This run uses the IHP SG13G2 PDK with a modified .lib file. The gates' delay, capacitance and power values were changed, so the results differ from those of the original IHP SG13G2. The other PDK files (.lef, .gds, wire RC) are unchanged.

<file path="src/rtl/lamp_fpu_sqrt_rndpack.sv">
// Rounds (RNE), saturates and packs the sqrt result, then queues it for a ready/valid consumer.
// Latency: one cycle from valid_i to valid_o when the output buffer is empty.
// Backpressure: a DEPTH-entry buffer absorbs stalls; a result arriving while full and not popping is dropped (drop_o).
module lamp_fpu_sqrt_rndpack #(
  parameter int E_DW  = 8,
  parameter int F_DW  = 7,
  parameter int DEPTH = 2
) (
  input  logic                 clk,
  input  logic                 rst,
  input  logic                 valid_i,
  input  logic                 s_i,
  input  logic [E_DW-1:0]      e_i,
  input  logic [F_DW+4:0]      f_i,
  input  logic                 isToRound_i,
  input  logic                 ready_i,
  output logic                 valid_o,
  output logic [E_DW+F_DW:0]   res_o,
  output logic                 inexact_o,
  output logic                 overflow_o,
  output logic                 drop_o,
  input  logic                 clr_flags_i
);

  localparam int W  = 1 + E_DW + F_DW;
  localparam int PW = $clog2(DEPTH);
  localparam int CW = PW + 1;

  logic             lsb, guard, restSticky, roundUp;
  logic [F_DW+1:0]  mant;
  logic [E_DW-1:0]  expRnd;
  logic [F_DW-1:0]  fracRnd;
  logic             ovfEvt, inxEvt;
  logic [W-1:0]     resRnd;

  logic [W-1:0]     mem [DEPTH];
  logic [PW-1:0]    wrPtr, rdPtr;
  logic [CW-1:0]    count;
  logic             full, push, pop;

  // Round-to-nearest-even, carry renormalisation, saturation to infinity and packing.
  always_comb begin
    lsb        = f_i[4];
    guard      = f_i[3];
    restSticky = |f_i[2:0];
    roundUp    = isToRound_i & guard & (lsb | restSticky);
    mant       = {1'b0, f_i[F_DW+4:4]} + {{(F_DW+1){1'b0}}, roundUp};
    if (mant[F_DW+1]) begin
      // Carry-out: shifting right by one leaves an all-zero fraction.
      fracRnd = mant[F_DW:1];
      expRnd  = e_i + {{(E_DW-1){1'b0}}, 1'b1};
    end else begin
      fracRnd = mant[F_DW-1:0];
      expRnd  = e_i;
    end
    ovfEvt = isToRound_i & (&expRnd);
    if (ovfEvt) begin
      fracRnd = '0;
    end
    inxEvt = isToRound_i & (guard | restSticky);
    if (isToRound_i) begin
      resRnd = {s_i, expRnd, fracRnd};
    end else begin
      resRnd = {s_i, e_i, f_i[F_DW+3:4]};
    end
  end

  assign full    = (count == CW'(DEPTH));
  assign valid_o = (count != '0);
  assign pop     = valid_o & ready_i;
  assign push    = valid_i & (~full | pop);
  // Head is only meaningful while valid; present zero otherwise so reset state is clean.
  assign res_o   = valid_o ? mem[rdPtr] : '0;

  // Buffer storage: write the rounded word at the tail on every accepted result.
  always_ff @(posedge clk) begin
    if (push) begin
      mem[wrPtr] <= resRnd;
    end
  end

  // Pointer/occupancy control and drop pulse; pointers wrap naturally as DEPTH is a power of two.
  always_ff @(posedge clk) begin
    if (rst) begin
      wrPtr  <= '0;
      rdPtr  <= '0;
      count  <= '0;
      drop_o <= 1'b0;
    end else begin
      if (push) begin
        wrPtr <= wrPtr + PW'(1);
      end
      if (pop) begin
        rdPtr <= rdPtr + PW'(1);
      end
      case ({push, pop})
        2'b10:   count <= count + CW'(1);
        2'b01:   count <= count - CW'(1);
        default: count <= count;
      endcase
      drop_o <= valid_i & full & ~pop;
    end
  end

  // Sticky exception flags: only accepted results contribute; clear wins over a same-cycle set.
  always_ff @(posedge clk) begin
    if (rst || clr_flags_i) begin
      inexact_o  <= 1'b0;
      overflow_o <= 1'b0;
    end else if (push) begin
      inexact_o  <= inexact_o | inxEvt;
      overflow_o <= overflow_o | ovfEvt;
    end
  end

endmodule
</file>
<file path="config.mk">
export PLATFORM = ihp-sg13g2
export DESIGN_NAME = lamp_fpu_sqrt_rndpack
export DESIGN_NICKNAME = d
export VERILOG_FILES = /design/src/rtl/lamp_fpu_sqrt_rndpack.sv
export SDC_FILE = /design/constraint.sdc
export NUM_CORES = 1
export LEC_CHECK = 0
export BUFFER_PORTS_ARGS = -buffer_cell sg13g2_buf_2
export CAP_MARGIN = 20
export CELL_PAD_IN_SITES_DETAIL_PLACEMENT = 0
export CELL_PAD_IN_SITES_GLOBAL_PLACEMENT = 1
export CORE_MARGIN = 24
export CORE_UTILIZATION = 47
export DETAILED_ROUTE_END_ITERATION = 7
export LIB_FILES = /design/modified/sg13g2_stdcell_typ_1p20V_25C.lib
export PLACE_DENSITY_LB_ADDON = 0.1
export SETUP_SLACK_MARGIN = 0.05
export SYNTH_ARGS = -nofsm -noshare
export SYNTH_HDL_FRONTEND = slang
export SYNTH_SLANG_ARGS = --single-unit
</file>
<file path="constraint.sdc">
create_clock -name clk -period 2.1 [get_ports clk]
set_clock_uncertainty 0.2 [all_clocks]
set_input_delay 0.105 -clock clk [delete_from_list [all_inputs] [get_ports clk]]
set_output_delay 0.105 -clock clk [all_outputs]
set_load 0.005 [all_outputs]
</file>
<file path="ihp-sg13g2_excerpts/config.mk">
# Excerpt of ihp-sg13g2/config.mk
# The design's config.mk overrides what is set with ?=.
export DONT_USE_CELLS += \
sg13g2_lgcp_1 \
sg13g2_sighold \
sg13g2_slgcp_1 \
sg13g2_dfrbp_2
export IO_PLACER_V ?= Metal2
export IO_PLACER_H ?= Metal3
export MIN_ROUTING_LAYER    ?= Metal2
export MAX_ROUTING_LAYER    ?= Metal5
</file>
<file path="ihp-sg13g2_excerpts/tech.lef">
# Excerpt of ihp-sg13g2/lef/sg13g2_tech.lef
LAYER Metal2
  TYPE ROUTING ;
  DIRECTION VERTICAL ;
  PITCH 0.48 ;
  WIDTH 0.20 ;
END Metal2
LAYER Metal3
  TYPE ROUTING ;
  DIRECTION HORIZONTAL ;
  PITCH 0.42 ;
  WIDTH 0.20 ;
END Metal3
LAYER Metal4
  TYPE ROUTING ;
  DIRECTION VERTICAL ;
  PITCH 0.48 ;
  WIDTH 0.20 ;
END Metal4
LAYER Metal5
  TYPE ROUTING ;
  DIRECTION HORIZONTAL ;
  PITCH 0.42 ;
  WIDTH 0.20 ;
END Metal5
# Excerpt of ihp-sg13g2/lef/sg13g2_stdcell.lef
SITE CoreSite
  CLASS CORE ;
  SIZE 0.48 BY 3.78 ;
END CoreSite
</file>
<file path="ihp-sg13g2_excerpts/setRC.tcl">
# Excerpt of ihp-sg13g2/setRC.tcl
# Resistance in kohm and capacitance in pF, per um of wire. Final timing uses extracted values instead.
set_layer_rc -layer Metal2 -resistance 2.53519E-03 -capacitance 1.69121E-04
set_layer_rc -layer Metal3 -resistance 1.54329E-03 -capacitance 1.82832E-04
set_layer_rc -layer Metal4 -resistance 6.31424E-04 -capacitance 1.66454E-04
set_layer_rc -layer Metal5 -resistance 6.84051E-04 -capacitance 8.57431E-05
set_wire_rc -signal -resistance 2.07259E-03 -capacitance 1.73072E-04
set_wire_rc -clock -resistance 2.48603E-03 -capacitance 1.44812E-04
</file>
<file path="ihp-sg13g2_excerpts/modified/cells.lib">
/* Modified .lib (not the original IHP SG13G2 values) */
/* An excerpt, not the whole library; the values are the modified ones that the flow read. Cells:
   for some kinds of gate, the type with the most total area after synthesis of run 1. Some cells of
   the worst setup path after synthesis of run 1 are included. Some of that path's arcs have their
   delay table, with only the index points near the path's slews and loads. Where several tables fit
   an arc's edges, the slowest sets its delay; tables that set no delay on this path are left out.
   Further tables are examples, with their first few index points only. Everything else is left out.
   */
/* /design/modified/sg13g2_stdcell_typ_1p20V_25C.lib (modified) */
library (sg13g2_stdcell_typ_1p20V_25C) {
  delay_model : table_lookup;
  capacitive_load_unit (1,pf);
  leakage_power_unit : "1pW";
  time_unit : "1ns";
  voltage_unit : "1V";
  nom_voltage : 1.2;
  power_lut_template (POWER_7x7ds1) {
    variable_1 : input_transition_time;
    variable_2 : total_output_net_capacitance;
  }
  lu_table_template (TIMING_DELAY_7x7ds1) {
    variable_1 : input_net_transition;
    variable_2 : total_output_net_capacitance;
  }
  power_lut_template (passive_POWER_7x1ds1) {
    variable_1 : input_transition_time;
  }
  cell (sg13g2_a21oi_1) {
    area : 9.072;
    cell_leakage_power : 196.9;
    pin (Y) {
      direction : "output";
      function : "!((A1*A2)+B1)";
      timing () {
        related_pin : "A1";
        timing_sense : negative_unate;
        timing_type : combinational;
        cell_rise (TIMING_DELAY_7x7ds1) {
          index_1 ("0.0186, 0.0966, 0.174");
          index_2 ("0.001, 0.0234");
          values ( \
            "0.0389355, 0.148323", \
            "0.0602977, 0.175264", \
            "0.0719914, 0.197915" \
          );
        }
      }
    }
    pin (A1) {
      direction : "input";
      capacitance : 0.00364684;
    }
    pin (A2) {
      direction : "input";
      capacitance : 0.00368988;
    }
    pin (B1) {
      direction : "input";
      capacitance : 0.00348273;
    }
  }
  cell (sg13g2_and2_1) {
    area : 9.072;
    cell_leakage_power : 379.804;
    pin (X) {
      direction : "output";
      function : "(A*B)";
      timing () {
        related_pin : "A";
        timing_sense : positive_unate;
        timing_type : combinational;
        cell_rise (TIMING_DELAY_7x7ds1) {
          index_1 ("0.0966, 0.174");
          index_2 ("0.001, 0.0234, 0.039");
          values ( \
            "0.101442, 0.173292, 0.218228", \
            "0.123199, 0.195901, 0.241069" \
          );
        }
      }
    }
    pin (A) {
      direction : "input";
      capacitance : 0.0020849;
    }
    pin (B) {
      direction : "input";
      capacitance : 0.00207962;
    }
  }
  cell (sg13g2_buf_1) {
    area : 7.2576;
    cell_leakage_power : 204.086;
    pin (X) {
      direction : "output";
      function : "A";
    }
    pin (A) {
      direction : "input";
      capacitance : 0.00221812;
    }
  }
  cell (sg13g2_buf_16) {
    area : 45.36;
    pin (X) {
      direction : "output";
      function : "A";
      timing () {
        related_pin : "A";
        timing_sense : positive_unate;
        timing_type : combinational;
        cell_rise (TIMING_DELAY_7x7ds1) {
          index_1 ("0.0186, 0.0966");
          index_2 ("0.001, 0.3744, 0.624");
          values ( \
            "0.0587681, 0.136439, 0.182703", \
            "0.0982905, 0.177215, 0.223381" \
          );
        }
      }
    }
    pin (A) {
      direction : "input";
      capacitance : 0.0167089;
    }
  }
  cell (sg13g2_buf_8) {
    area : 23.5872;
    pin (X) {
      direction : "output";
      function : "A";
      timing () {
        related_pin : "A";
        timing_sense : positive_unate;
        timing_type : combinational;
        cell_rise (TIMING_DELAY_7x7ds1) {
          index_1 ("0.0186, 0.0966, 0.174");
          index_2 ("0.001, 0.1872");
          values ( \
            "0.0586639, 0.135147", \
            "0.0983624, 0.17608", \
            "0.12419, 0.203969" \
          );
        }
      }
    }
    pin (A) {
      direction : "input";
      capacitance : 0.00839446;
    }
  }
  cell (sg13g2_dfrbpq_1) {
    area : 48.9888;
    cell_leakage_power : 643.25;
    pin (Q) {
      direction : "output";
      function : "IQ";
      timing () {
        related_pin : "CLK";
        timing_sense : non_unate;
        timing_type : rising_edge;
        cell_rise (TIMING_DELAY_7x7ds1) {
          index_1 ("0.0186, 0.0966, 0.174");
          index_2 ("0.001, 0.0234, 0.039");
          values ( \
            "0.115671, 0.163951, 0.196005", \
            "0.143473, 0.192179, 0.224319", \
            "0.162468, 0.211085, 0.243217" \
          );
        }
      }
    }
    pin (CLK) {
      direction : "input";
      capacitance : 0.00326822;
      internal_power () {
        rise_power (passive_POWER_7x1ds1) {
          index_1 ("0.0186, 0.0966, 0.174");
          values ( \
            "0.0118201, 0.0114067, 0.011435" \
          );
        }
      }
    }
    pin (D) {
      direction : "input";
      capacitance : 0.00167515;
    }
    pin (RESET_B) {
      direction : "input";
      capacitance : 0.00600226;
    }
    ff (IQ,IQN) {
      clear : "RESET_B'";
      clocked_on : "CLK";
      next_state : "D";
    }
  }
  cell (sg13g2_inv_1) {
    area : 5.4432;
    cell_leakage_power : 156.878;
    pin (Y) {
      direction : "output";
      function : "!(A)";
      timing () {
        related_pin : "A";
        timing_sense : negative_unate;
        timing_type : combinational;
        cell_rise (TIMING_DELAY_7x7ds1) {
          index_1 ("0.0186, 0.0966");
          index_2 ("0.001, 0.0234, 0.039");
          values ( \
            "0.0166574, 0.0687665, 0.103791", \
            "0.0322651, 0.103177, 0.139597" \
          );
        }
      }
    }
    pin (A) {
      direction : "input";
      capacitance : 0.0030395;
    }
  }
  cell (sg13g2_mux2_1) {
    area : 18.144;
    cell_leakage_power : 399.069;
    pin (X) {
      direction : "output";
      function : "(!S*A0)+(S*A1)";
      timing () {
        related_pin : "A0";
        timing_sense : positive_unate;
        timing_type : combinational;
        cell_rise (TIMING_DELAY_7x7ds1) {
          index_1 ("0.0186, 0.0966, 0.174");
          index_2 ("0.001, 0.0234");
          values ( \
            "0.0769849, 0.1458", \
            "0.111591, 0.18073", \
            "0.13514, 0.20515" \
          );
        }
      }
    }
    pin (A0) {
      direction : "input";
      capacitance : 0.00244688;
    }
    pin (A1) {
      direction : "input";
      capacitance : 0.00253846;
    }
    pin (S) {
      direction : "input";
      capacitance : 0.00444427;
    }
  }
  cell (sg13g2_nand2_1) {
    area : 7.2576;
    cell_leakage_power : 187.677;
    pin (Y) {
      direction : "output";
      function : "!(A*B)";
      internal_power () {
        related_pin : "B";
        rise_power (POWER_7x7ds1) {
          index_1 ("0.0186, 0.0966");
          index_2 ("0.001, 0.0234, 0.039");
          values ( \
            "0.00270459, 0.00290915, 0.00287493", \
            "0.00249308, 0.00272041, 0.00272762" \
          );
        }
      }
    }
    pin (A) {
      direction : "input";
      capacitance : 0.00242418;
    }
    pin (B) {
      direction : "input";
      capacitance : 0.00250162;
    }
  }
  cell (sg13g2_nand4_1) {
    area : 10.8864;
    pin (Y) {
      direction : "output";
      function : "!(A*B*C*D)";
      timing () {
        related_pin : "D";
        timing_sense : negative_unate;
        timing_type : combinational;
        cell_fall (TIMING_DELAY_7x7ds1) {
          index_1 ("0.0186, 0.0966");
          index_2 ("0.001, 0.0234");
          values ( \
            "0.072172, 0.226974", \
            "0.0946508, 0.252287" \
          );
        }
      }
    }
    pin (A) {
      direction : "input";
      capacitance : 0.00241167;
    }
    pin (B) {
      direction : "input";
      capacitance : 0.00252869;
    }
    pin (C) {
      direction : "input";
      capacitance : 0.00254442;
    }
    pin (D) {
      direction : "input";
      capacitance : 0.00251945;
    }
  }
  cell (sg13g2_nor2_1) {
    area : 7.2576;
    cell_leakage_power : 156.725;
    pin (Y) {
      direction : "output";
      function : "!(A+B)";
    }
    pin (A) {
      direction : "input";
      capacitance : 0.00246295;
    }
    pin (B) {
      direction : "input";
      capacitance : 0.00236444;
    }
  }
  cell (sg13g2_nor3_2) {
    area : 16.3296;
    pin (Y) {
      direction : "output";
      function : "!(A+B+C)";
      timing () {
        related_pin : "A";
        timing_sense : negative_unate;
        timing_type : combinational;
        cell_rise (TIMING_DELAY_7x7ds1) {
          index_1 ("0.0186, 0.0966, 0.174, 0.3294");
          index_2 ("0.001, 0.0468");
          values ( \
            "0.0768024, 0.301964", \
            "0.104379, 0.332058", \
            "0.120753, 0.355969", \
            "0.141386, 0.399083" \
          );
        }
      }
    }
    pin (A) {
      direction : "input";
      capacitance : 0.00466535;
    }
    pin (B) {
      direction : "input";
      capacitance : 0.00465896;
    }
    pin (C) {
      direction : "input";
      capacitance : 0.0045132;
    }
  }
  cell (sg13g2_o21ai_1) {
    area : 9.072;
    cell_leakage_power : 234.284;
    pin (Y) {
      direction : "output";
      function : "!((A1+A2)*B1)";
      timing () {
        related_pin : "A1";
        timing_sense : negative_unate;
        timing_type : combinational;
        cell_fall (TIMING_DELAY_7x7ds1) {
          index_1 ("0.0186, 0.0966");
          index_2 ("0.001, 0.0234, 0.039");
          values ( \
            "0.0546844, 0.166833, 0.243193", \
            "0.0863904, 0.208335, 0.285247" \
          );
        }
      }
      internal_power () {
        related_pin : "B1";
        rise_power (POWER_7x7ds1) {
          index_1 ("0.0186, 0.0966");
          index_2 ("0.001, 0.0234, 0.039");
          values ( \
            "0.0019678, 0.00256453, 0.00255567", \
            "0.00178959, 0.00229028, 0.00233556" \
          );
        }
      }
    }
    pin (A1) {
      direction : "input";
      capacitance : 0.00384357;
    }
    pin (A2) {
      direction : "input";
      capacitance : 0.00380828;
    }
    pin (B1) {
      direction : "input";
      capacitance : 0.00365898;
    }
  }
  cell (sg13g2_or2_1) {
    area : 9.072;
    cell_leakage_power : 296.429;
    pin (X) {
      direction : "output";
      function : "(A+B)";
      timing () {
        related_pin : "A";
        timing_sense : positive_unate;
        timing_type : combinational;
        cell_rise (TIMING_DELAY_7x7ds1) {
          index_1 ("0.0186, 0.0966");
          index_2 ("0.001, 0.0234, 0.039");
          values ( \
            "0.043966, 0.095426, 0.129304", \
            "0.0729537, 0.124822, 0.158741" \
          );
        }
      }
    }
    pin (A) {
      direction : "input";
      capacitance : 0.00222187;
    }
    pin (B) {
      direction : "input";
      capacitance : 0.00206741;
    }
  }
  cell (sg13g2_tiehi) {
    area : 7.2576;
    cell_leakage_power : 109.745;
    pin (L_HI) {
      direction : "output";
      function : "1";
    }
  }
  cell (sg13g2_xor2_1) {
    area : 14.5152;
    cell_leakage_power : 432.472;
    pin (X) {
      direction : "output";
      function : "(A^B)";
      timing () {
        related_pin : "B";
        timing_sense : positive_unate;
        timing_type : combinational;
        when : "!A";
        cell_rise (TIMING_DELAY_7x7ds1) {
          index_1 ("0.0966, 0.174");
          index_2 ("0.001, 0.0234, 0.039");
          values ( \
            "0.104052, 0.232099, 0.31993", \
            "0.124919, 0.25304, 0.34086" \
          );
        }
      }
    }
    pin (A) {
      direction : "input";
      capacitance : 0.00488348;
    }
    pin (B) {
      direction : "input";
      capacitance : 0.00436527;
    }
  }
}
</file>
(results with the modified .lib)
Cells and area after synthesis of run 1, for the excerpt's cell types
{"lib_cell": "dfrbpq_1", "n": 40, "total_area_um2": 1959.6}
{"lib_cell": "nand2_1", "n": 47, "total_area_um2": 341.1}
{"lib_cell": "o21ai_1", "n": 25, "total_area_um2": 226.8}
{"lib_cell": "a21oi_1", "n": 21, "total_area_um2": 190.5}
{"lib_cell": "mux2_1", "n": 10, "total_area_um2": 181.4}
{"lib_cell": "xor2_1", "n": 8, "total_area_um2": 116.1}
{"lib_cell": "nor2_1", "n": 10, "total_area_um2": 72.6}
{"lib_cell": "nand4_1", "n": 6, "total_area_um2": 65.3}
{"lib_cell": "or2_1", "n": 6, "total_area_um2": 54.4}
{"lib_cell": "buf_1", "n": 7, "total_area_um2": 50.8}
{"lib_cell": "buf_16", "n": 1, "total_area_um2": 45.4}
{"lib_cell": "buf_8", "n": 1, "total_area_um2": 23.6}
{"lib_cell": "inv_1", "n": 4, "total_area_um2": 21.8}
{"lib_cell": "and2_1", "n": 2, "total_area_um2": 18.1}
{"lib_cell": "nor3_2", "n": 1, "total_area_um2": 16.3}
{"lib_cell": "tiehi", "n": 1, "total_area_um2": 7.3}
{"lib_cell": "other types (10)", "n": 53, "total_area_um2": 558.8}
{"lib_cell": "all cells", "n": 243, "total_area_um2": 3949.9}

Slew, load and delay along the worst setup path after synthesis of run 1
No wires, ideal clock.
{"block": "synth_path_start", "path_type": "input-to-reg", "input_arrival_ns": 0.1050}
{"lib_cell": "nand4_1", "arc": "D->Y", "edges": "rise->fall", "in_slew_ns": 0.0000, "output_load_pF": 0.0144, "cell_delay_ns": 0.1591, "t_out_ns": 0.2641}
{"lib_cell": "nor3_2", "arc": "A->Y", "edges": "fall->rise", "in_slew_ns": 0.1651, "output_load_pF": 0.0096, "cell_delay_ns": 0.1631, "t_out_ns": 0.4272}
{"lib_cell": "xor2_1", "arc": "B->X", "edges": "rise->rise", "in_slew_ns": 0.1184, "output_load_pF": 0.0107, "cell_delay_ns": 0.1656, "t_out_ns": 0.5928}
{"lib_cell": "and2_1", "arc": "A->X", "edges": "rise->rise", "in_slew_ns": 0.1137, "output_load_pF": 0.0085, "cell_delay_ns": 0.1305, "t_out_ns": 0.7232}
{"lib_cell": "buf_8", "arc": "A->X", "edges": "rise->rise", "in_slew_ns": 0.0518, "output_load_pF": 0.0328, "cell_delay_ns": 0.0887, "t_out_ns": 0.8120}
{"lib_cell": "buf_16", "arc": "A->X", "edges": "rise->rise", "in_slew_ns": 0.0327, "output_load_pF": 0.0396, "cell_delay_ns": 0.0740, "t_out_ns": 0.8859}
{"lib_cell": "o21ai_1", "arc": "A1->Y", "edges": "rise->fall", "in_slew_ns": 0.0256, "output_load_pF": 0.0017, "cell_delay_ns": 0.0610, "t_out_ns": 0.9469}
{"block": "synth_capture", "t_arrival_ns": 0.9469, "required_time_ns": 1.8083, "slack_ns": 0.8614}

(results with the modified .lib)
==> flow_metrics.tcl, run 1 <==
set metrics [dict create \
    yosysSeqAreaShare 0.496 \
    hold_end "mem[0][3]$_DFFE_PP_" \
    htreeDepth 3 \
    gp_congestion 0.519 \
    place_area_um2 4610 \
    rsz0062_at_grt "false" \
    yosysMostFrequentCell "nand2_1" \
    crit_chain "dlygate4sd3_1 -> buf_2 -> nand4_1 -> nor4_2 -> nand2_1 -> xnor2_1 -> dlygate4sd3_1 -> mux2_1" \
    cts_tree "built" \
    cts_made_buffers 9 \
    hold_viol 0 \
    path_common_cell "dlygate4sd3_1" \
    grtUsageTotal 0.0586 \
    total_power_mw 1.98 \
    yosysTopAreaCell "dfrbpq_1" \
    drt_iter0_markers 134 \
    dr.pass1.iters 4 \
    hpwlAfterDp_um 6050 \
    ant_nets 0 \
    die_w_um 140 \
    critPathTopFamily "buffers and inverters" \
    drive_above_1_share 0.165 \
    yosysTopAreaCellShare 0.496 \
    cts-root-buf "buf_4" \
    drt_wl_total_um 8000 \
    r2r_cells 7 \
    die_h_um 140 \
    grt_pass1_vias 2039 \
    setup_viol 0 \
    utilization 0.647 \
    wire_per_inst_um 22.0 \
    clock_latency_ns 0.24 \
    critPathLaunchType "input pin" \
    endpoint_kind "flop" \
    min_from "f_i[7]" \
    grt_overflow 0 \
    die_area_um2 19500 \
    start_util 0.498 \
    worst_pin_slew_ns 0.286 \
    hold_path_class "in -> reg" \
    maxCapViolations 0 \
    min_path_cells 4 \
    postSynthCellCount 243 \
    grt_first_pass_wirelength_um 12600 \
    cp.required_ns 2.06 \
    rows 23 \
    setup_slack_ns 0.188 \
    multiInputGateArea_um2 1820 \
    avgSynthCellArea_um2 16.3 \
    drv_fanout 0 \
    synth_common_cells "47 x nand2_1, 40 x dfrbpq_1, 25 x nand2b_1, 25 x o21ai_1, 21 x a21oi_1" \
    cpPeakStageDelay_ns 0.42 \
    finalCritPeriodShare 0.910 \
    fin_nets 392 \
    max_freq_mhz 523 \
    fin_cells 363 \
    cts.sink_count 40 \
    antenna_found_initial 0 \
    dp_slack_ns 0.484 \
    drc 0 \
    r2r-end "mem[1][14]$_DFFE_PP_" \
    reg2reg_from "count[1]$_SDFFE_PP0P_" \
    slew_headroom 0.886 \
    cts_resized 0 \
    crit_buf_inv 3 \
    seqCellArea_um2 1960 \
    ios 47 \
    fin_crit_ns 1.91 \
    vias 1937 \
    portBuffers 46 \
    cp_data_arrival_time_ns 1.87 \
    fill_cells 413 \
    worstSetupPathType "in -> reg" \
    ys_seq_elements 40 \
    area_delta_synth_final_pct 29.9 \
    grt_max_degree 9 \
    drv_slew 0 \
    tap_cells 0 \
    yosys_warnings 1 \
    vias_per_cell 5.34 \
    ys_types 26 \
    path_clk_slew_ns 0.05 \
    cellLeakagePower_nw 373 \
    synth_area_um2 3950 \
    core_area_um2 7930 \
    clk_path_buf_depth 2 \
    synth_flop_cell "dfrbpq_1" \
    dpl.cell_count 330 \
    slowest_stage "dlygate4sd3_1" \
    design_area_um2 5130 \
    synth_area_leaders "dfrbpq_1 50%, nand2_1 8.6%, nand2b_1 5.7%" \
    p_per_area_nw_per_um2 386 \
    n_antenna_cell 0 \
    path_max_fanout 5 \
    r2r_slack_ns 0.64 \
    ir_drop_uv 3100 \
    setup_tns_ns 0 \
    status "finished, final reports clean" \
    whs_ns 0.0132 \
]
-- logic make-up (layout without fill, tap and decap cells) --
kind of cell,count (synthesis),in the layout,synth area share
xor gates and xnor gates,15,15,0.0551
AOI/OAI and AO/OA,46,46,0.106
muxes,12,12,0.0560
other,1,40,0.00184
and+or+nand+nor,114,114,0.245
buffers and inverters,15,96,0.0404
DFF,40,40,0.496
-- metal layers --
metal   vias up  GRT usage  wire length (um)
Metal5        -          0                 0
Metal4        0          0               241
Metal3       30     0.0859              3260
Metal2      862      0.157              4490
Metal1     1045          -                 -
-- registers in the layout, summed over array words and instances (netlist names), named ones only --
name / cells
count: 2
drop_o: 1
inexact_o: 1
mem: 32
overflow_o: 1
rdPtr: 1
wrPtr: 1
-- cell type report --
cell class	instances	area share
timing repair buffer	83	0.176
tie	40	0.0566
sequential	40	0.382
clock buffer	9	0.0255
inverter	4	0.00424
multi-input combinational	187	0.355
-- how the worst max path moves through the flow --
stage          cells after the start              endpoint    from  slack [ns]
2_1_floorplan                      7   mem[0][0]$_DFFE_PP_  f_i[8]        0.86
3_3_place_gp                       7   mem[1][4]$_DFFE_PP_  f_i[7]        0.54
3_5_place_dp                       7   mem[0][2]$_DFFE_PP_  f_i[7]        0.48
4_1_cts                            8  mem[0][11]$_DFFE_PP_  f_i[6]        0.20
5_1_grt                            8  mem[1][11]$_DFFE_PP_  f_i[6]        0.11
6_report                           8  mem[0][11]$_DFFE_PP_  f_i[6]        0.19
-- power breakdown --
part           internal, mW  switching (mW)
Combinational         0.178           0.123
Clock                 0.201           0.182
Sequential             1.26          0.0365
Total                  1.64           0.341
-- tightest hold or removal path, stage by stage --
cell      delay (ns)
buf_2           0.07
xor2_1          0.11
nand2b_1        0.08
o21ai_1         0.06
-- cells in the final DEF, fill, tap and decap left out, types with 12 or more instances in the layout --
cell	synthesis	layout
buf_2	2	47
dlygate4sd3_1	0	24
nand2_1	47	47
tiehi	1	40
nand2b_1	25	25
buf_1	7	12
a21oi_1	21	21
o21ai_1	25	25
dfrbpq_1	40	40
-- timing repair --
action | CTS | global route
setup buffers | 0 | 0
hold buffers | 24 | 0
hold endpoints to repair | 36 | 0
setup endpoints to repair | 0 | 0
(Power assumes the default switching activity.)
==> inputs of run 2 (changes only) <==
--- a/config.mk
+++ b/config.mk
@@ -5,12 +5,13 @@
 export SDC_FILE = /design/constraint.sdc
 export NUM_CORES = 1
 export LEC_CHECK = 0
+export ABC_AREA = 1
 export BUFFER_PORTS_ARGS = -buffer_cell sg13g2_buf_2
 export CAP_MARGIN = 20
 export CELL_PAD_IN_SITES_DETAIL_PLACEMENT = 0
 export CELL_PAD_IN_SITES_GLOBAL_PLACEMENT = 1
 export CORE_MARGIN = 24
-export CORE_UTILIZATION = 47
+export CORE_UTILIZATION = 46
 export DETAILED_ROUTE_END_ITERATION = 7
 export LIB_FILES = /design/modified/sg13g2_stdcell_typ_1p20V_25C.lib
 export PLACE_DENSITY_LB_ADDON = 0.1
(results with the modified .lib)
==> flow_metrics.tcl, run 2 <==
set metrics [dict create \
    status "finished, final reports clean" \
    core_area_um2 8010 \
    antenna_found_initial 0 \
    dr.pass1.iters 4 \
    min_path_cells 5 \
    setup_tns_ns 0 \
    fin_nets 424 \
    cp_data_arrival_time_ns 1.91 \
    yosysTopAreaCellShare 0.497 \
    ant_nets 0 \
    worst_pin_slew_ns 0.257 \
    setup_slack_ns 0.141 \
    endpoint_kind "flop" \
    path_max_fanout 2 \
    grt_first_pass_wirelength_um 13000 \
    top_regs "mem x32, count x2" \
    multiInputGateArea_um2 1680 \
    yosysMostFrequentCell "nand2_1" \
    fin_crit_ns 1.96 \
    hold_viol 0 \
    drv_slew 0 \
    avgSynthCellArea_um2 15.1 \
    grtUsageTotal 0.0595 \
    drc 0 \
    sequentialPowerShare 0.640 \
    drt_wl_total_um 8220 \
    synth_area_leaders "dfrbpq_1 50%, nand2_1 9.4%, nand3_1 5.1%" \
    rows 23 \
    cts_tree "built" \
    wire_per_inst_um 20.8 \
    crit_start "ready_i" \
    ys_types 26 \
    p_per_area_nw_per_um2 382 \
    ys_seq_elements 40 \
    postSynthCellCount 261 \
    fill_cells 409 \
    drv_fanout 0 \
    setup_viol 0 \
    slew_headroom 0.898 \
    reg2reg_from "count[0]$_SDFFE_PP0P_" \
    n_antenna_cell 0 \
    clk_path_buf_depth 2 \
    worstSetupPathType "in -> reg" \
    dp_slack_ns 0.190 \
    htreeDepth 3 \
    p_sw_frac 0.181 \
    cts-root-buf "buf_4" \
    clock_latency_ns 0.24 \
    cts_made_buffers 9 \
    grt_pass1_vias 2123 \
    yosysTopAreaCell "dfrbpq_1" \
    vias 1984 \
    metal2Wirelength_um 4610 \
    regMostFlops "mem" \
    die_area_um2 19800 \
    ir_drop_uv 4510 \
    cts.sink_count 40 \
    gp_congestion 0.508 \
    synth_area_um2 3940 \
    final_cell_mix "51 x nand2_1, 46 x buf_2, 40 x dfrbpq_1, 40 x tiehi, 36 x inv_1" \
    start_util 0.492 \
    drive_above_1_share 0.165 \
    combPwrFrac 0.175 \
    synth_flop_cell "dfrbpq_1" \
    seqCellArea_um2 1960 \
    finalCritPeriodShare 0.933 \
    vias_per_cell 5.02 \
    synth_common_cells "51 x nand2_1, 40 x dfrbpq_1, 36 x inv_1" \
    ios 47 \
    largest_register_ff_count 32 \
    utilization 0.668 \
    portBuffers 46 \
    path_common_cell "dlygate4sd3_1" \
    crit_chain "dlygate4sd3_1 -> buf_2 -> nand2_1 -> dlygate4sd3_1 -> nand3_1 -> dlygate4sd3_1 -> a21oi_1 -> dlygate4sd3_1" \
    grt_max_degree 9 \
    max_freq_mhz 511 \
    cp.required_ns 2.05 \
    yosysSeqAreaShare 0.497 \
    drt_iter0_markers 122 \
    critPathLaunchType "input pin" \
    die_h_um 141 \
    dr.max_layer_used "Metal4" \
    area_delta_synth_final_pct 35.6 \
    metal3WireLength_um 3510 \
    r2r_cells 6 \
    p_int_mw 1.67 \
    maxCapViolations 0 \
    path_clk_slew_ns 0.05 \
    hold_path_class "in -> reg" \
    rsz0062_at_grt "false" \
    grt_overflow 0 \
    tap_cells 0 \
    hpwlAfterDp_um 6230 \
    cpPeakStageDelay_ns 0.41 \
    cellLeakagePower_nw 367 \
    p_switching_mw 0.370 \
    clockPowerShare 0.186 \
    layout_commonest_cell "nand2_1" \
    whs_ns 0.0169 \
    die_w_um 141 \
    yosys_warnings 1 \
    dr_wl_metal4_um 102 \
    slowest_stage "dlygate4sd3_1" \
    min_from "f_i[5]" \
]
==> run 2: changes by cell type after synthesis, sizes merged, moves of 2 or more <==
cell    change
a221oi      +8
inv        +32
mux2        -4
nand2       +7
nand2b     -21
nand3      +16
nor2        +4
nor3        -4
nor4        -2
o21ai       -6
or2         -5
xnor2       +2
xor2        -5
==> run 2: layer usage <==
layer,vias to the layer above,GRT usage
Metal5,-,0
Metal4,0,0
Metal3,23,0.0923
Metal2,846,0.153
Metal1,1115,-
==> run 2: final cells by class <==
type | instances | share of cell area
Inverter | 36 | 0.0366
Sequential cell | 40 | 0.366
Clock buffer | 9 | 0.0244
Tie cell | 40 | 0.0543
Multi-Input combinational cell | 173 | 0.314
Timing Repair Buffer | 97 | 0.205
==> run 2: kinds of logic (layout without fill, tap and decap cells) <==
| group | count (synthesis) | count (layout) | share of synthesized area |
|---|---|---|---|
| multiplexers | 8 | 8 | 0.0373 |
| other | 1 | 40 | 0.00184 |
| AND/OR/NAND/NOR | 106 | 106 | 0.222 |
| buffers and inverters | 47 | 142 | 0.0777 |
| AO/OA/AOI/OAI | 47 | 47 | 0.121 |
| XOR/XNOR | 12 | 12 | 0.0442 |
| flip-flops | 40 | 40 | 0.497 |
==> run 2: per-stage QoR <==
stage                     power, mW  area [um^2]  cells
after floorplan                1.51         4230    300
after global placement         1.62         4640    349
after detailed placement       1.63         4640    349
after CTS                      2.05         5320    392
after global routing           2.13         5350    395
final                          2.04         5350    395
==> run 2: worst max-delay path: cells and delay by family <==
| family | cells | cell delay [ns] |
|---|---|---|
| buf+inv | 5 | 1.66 |
| simple gates | 2 | 0.10 |
| compound gates | 1 | 0.07 |
==> run 2: worst paths after layout <==
| kind | to | slack [ns] |
|---|---|---|
| max | count[1]$_SDFFE_PP0P_ | 0.14 |
| min | mem[1][2]$_DFFE_PP_ | 0.02 |
| max reg2reg | count[1]$_SDFFE_PP0P_ | 0.62 |
| min reg2reg | mem[1][2]$_DFFE_PP_ | 0.02 |
==> run 2: power groups by stage <==
stage               combinational (mW)  clock (mW)  sequential, mW
finish                           0.356       0.379            1.31
floorplan                        0.201           0            1.31
global placement                 0.305           0            1.32
CTS                              0.359       0.388            1.31
global route                     0.398       0.421            1.31
detailed placement               0.306           0            1.32
==> run 2: repair_timing <==
| action | in CTS | in global routing |
|---|---|---|
| hold buffers | 34 | 0 |
| resized for setup | 0 | 2 |
| endpoints found under the hold margin | 38 | 0 |
| endpoints found under the setup margin | 0 | 3 |
| setup buffers | 0 | 3 |
==> inputs of run 3 (changes only) <==
--- a/config.mk
+++ b/config.mk
@@ -11,7 +11,7 @@
 export CELL_PAD_IN_SITES_DETAIL_PLACEMENT = 0
 export CELL_PAD_IN_SITES_GLOBAL_PLACEMENT = 1
 export CORE_MARGIN = 24
-export CORE_UTILIZATION = 46
+export CORE_UTILIZATION = 43
 export DETAILED_ROUTE_END_ITERATION = 7
 export LIB_FILES = /design/modified/sg13g2_stdcell_typ_1p20V_25C.lib
 export PLACE_DENSITY_LB_ADDON = 0.1
==> constraint.sdc (replaced) <==
create_clock -name clk -period 2.15 [get_ports clk]
set_clock_uncertainty 0.2 [all_clocks]
set_input_delay 0.1075 -clock clk [delete_from_list [all_inputs] [get_ports clk]]
set_output_delay 0.1075 -clock clk [all_outputs]
set_load 0.1 [all_outputs]
(results with the modified .lib)
==> flow_metrics.tcl, run 3 (synthesized netlist as in run 2, its figures left out) <==
set metrics [dict create \
    min_path_cells 5 \
    fin_nets 427 \
    largest_register_ff_count 32 \
    critPathLaunchType "input pin" \
    drt_iter0_markers 89 \
    hpwlAfterDp_um 6490 \
    p_per_area_nw_per_um2 400 \
    ios 47 \
    antenna_found_initial 0 \
    cts.sink_count 40 \
    maxCapViolations 0 \
    layout_commonest_cell "nand2_1" \
    hold_end "mem[1][2]$_DFFE_PP_" \
    status "finished, final reports clean" \
    slew_headroom 0.905 \
    max_freq_mhz 496 \
    die_area_um2 20700 \
    cts_tree "built" \
    die_h_um 144 \
    r2r_slack_ns 0.59 \
    rows 24 \
    r2r_cells 10 \
    worst_pin_slew_ns 0.239 \
    reg2reg_from "count[0]$_SDFFE_PP0P_" \
    drv_fanout 0 \
    grt_overflow 0 \
    multiInputGateArea_um2 1680 \
    total_power_mw 2.16 \
    setup_viol 0 \
    dr.pass1.iters 4 \
    grt_first_pass_wirelength_um 13400 \
    core_area_um2 8670 \
    drc 0 \
    finalCritPeriodShare 0.937 \
    hold_path_class "in -> reg" \
    portBuffers 46 \
    fin_crit_ns 2.01 \
    cp.required_ns 2.11 \
    area_delta_synth_final_pct 36.4 \
    htreeDepth 3 \
    vias_per_cell 4.95 \
    grtUsageTotal 0.0605 \
    clock_latency_ns 0.24 \
    dr_wl_metal4_um 208 \
    drv_slew 0 \
    wire_per_inst_um 21.1 \
    gp_congestion 0.490 \
    path_max_fanout 7 \
    cts-root-buf "buf_4" \
    fill_cells 496 \
    worstSetupPathType "in -> reg" \
    seqCellArea_um2 1960 \
    metal3WireLength_um 3510 \
    tap_cells 0 \
    rsz0062_at_grt "false" \
    cts_made_buffers 9 \
    setup_tns_ns 0 \
    endpoint_kind "flop" \
    drive_above_1_share 0.163 \
    cp_data_arrival_time_ns 1.98 \
    vias 1969 \
    min_from "f_i[5]" \
    ant_nets 0 \
    n_antenna_cell 0 \
    cellLeakagePower_nw 428 \
    drt_wl_total_um 8400 \
    clk_path_buf_depth 2 \
    top_regs "mem x32, count x2" \
    regMostFlops "mem" \
    path_clk_slew_ns 0.05 \
    grt_pass1_vias 2187 \
    hold_viol 0 \
    grt_max_degree 9 \
    final_cell_mix "51 x nand2_1, 46 x buf_2, 40 x dfrbpq_1, 40 x tiehi, 36 x inv_1" \
    metal2Wirelength_um 4680 \
    start_util 0.455 \
    r2r-end "mem[1][6]$_DFFE_PP_" \
    ir_drop_uv 3960 \
    die_w_um 144 \
]
## run 3: power breakdown
| part | internal (mW) | total, mW | switching (mW) |
|---|---|---|---|
| sequential | 1.24 | 1.28 | 0.0328 |
| clock | 0.196 | 0.373 | 0.176 |
| combinational | 0.199 | 0.507 | 0.308 |
## run 3: what timing repair did
action	in CTS	in global routing
endpoints found under the hold margin	39	0
setup endpoints to repair	0	2
resized for setup	0	1
hold buffers	35	0
setup buffers	0	3
## run 3: routing by layer
layer   GRT usage  up-vias  share of wire
Metal5          0        -              0
Metal2      0.161      815           0.56
Metal3     0.0888       32           0.42
Metal4    0.00114        0          0.025
Metal1          -     1122              -
## run 3: final cells by class
class / count / area share
flip-flops and latches: 40 / 0.364
multi-input cells: 173 / 0.312
repair buffers: 100 / 0.209
tie cells: 40 / 0.0539
inverters: 36 / 0.0364
clock buffers: 9 / 0.0243
## run 3: worst max path at each step
stage,startpoint,endpoint,cells after the start
floorplan,flop,res_o[13],3
global placement,isToRound_i,mem[0][3]$_DFFE_PP_,14
detailed placement,isToRound_i,mem[0][3]$_DFFE_PP_,14
CTS,f_i[7],mem[1][6]$_DFFE_PP_,13
global route,f_i[7],mem[1][6]$_DFFE_PP_,14
finish,f_i[6],mem[1][6]$_DFFE_PP_,14
## run 3: stage by stage
step,cell area (um^2),utilization,hold WS [ns],instances,setup slack (ns)
3_5_place_dp,4650,0.537,0.00571,351,0.240
6_report,5380,0.621,0.00293,398,0.135
2_1_floorplan,4230,-,-0.0517,300,0.628
5_1_grt,5380,0.621,0.0110,398,0.0383
4_1_cts,5350,0.618,0.00443,395,0.124
3_3_place_gp,4650,0.537,0.00697,351,0.303
## run 3: critical path: stages
cell and delay, ns:
dlygate4sd3_1 0.36, buf_2 0.10, nand4_1 0.13, nor2b_2 0.11, nand4_1 0.19, buf_1 0.12, nor3_2 0.11, nand4_1 0.09
nand2_1 0.05, nand2_2 0.06, nand2_2 0.06, nand3_1 0.06, dlygate4sd3_1 0.41, nand2_1 0.03
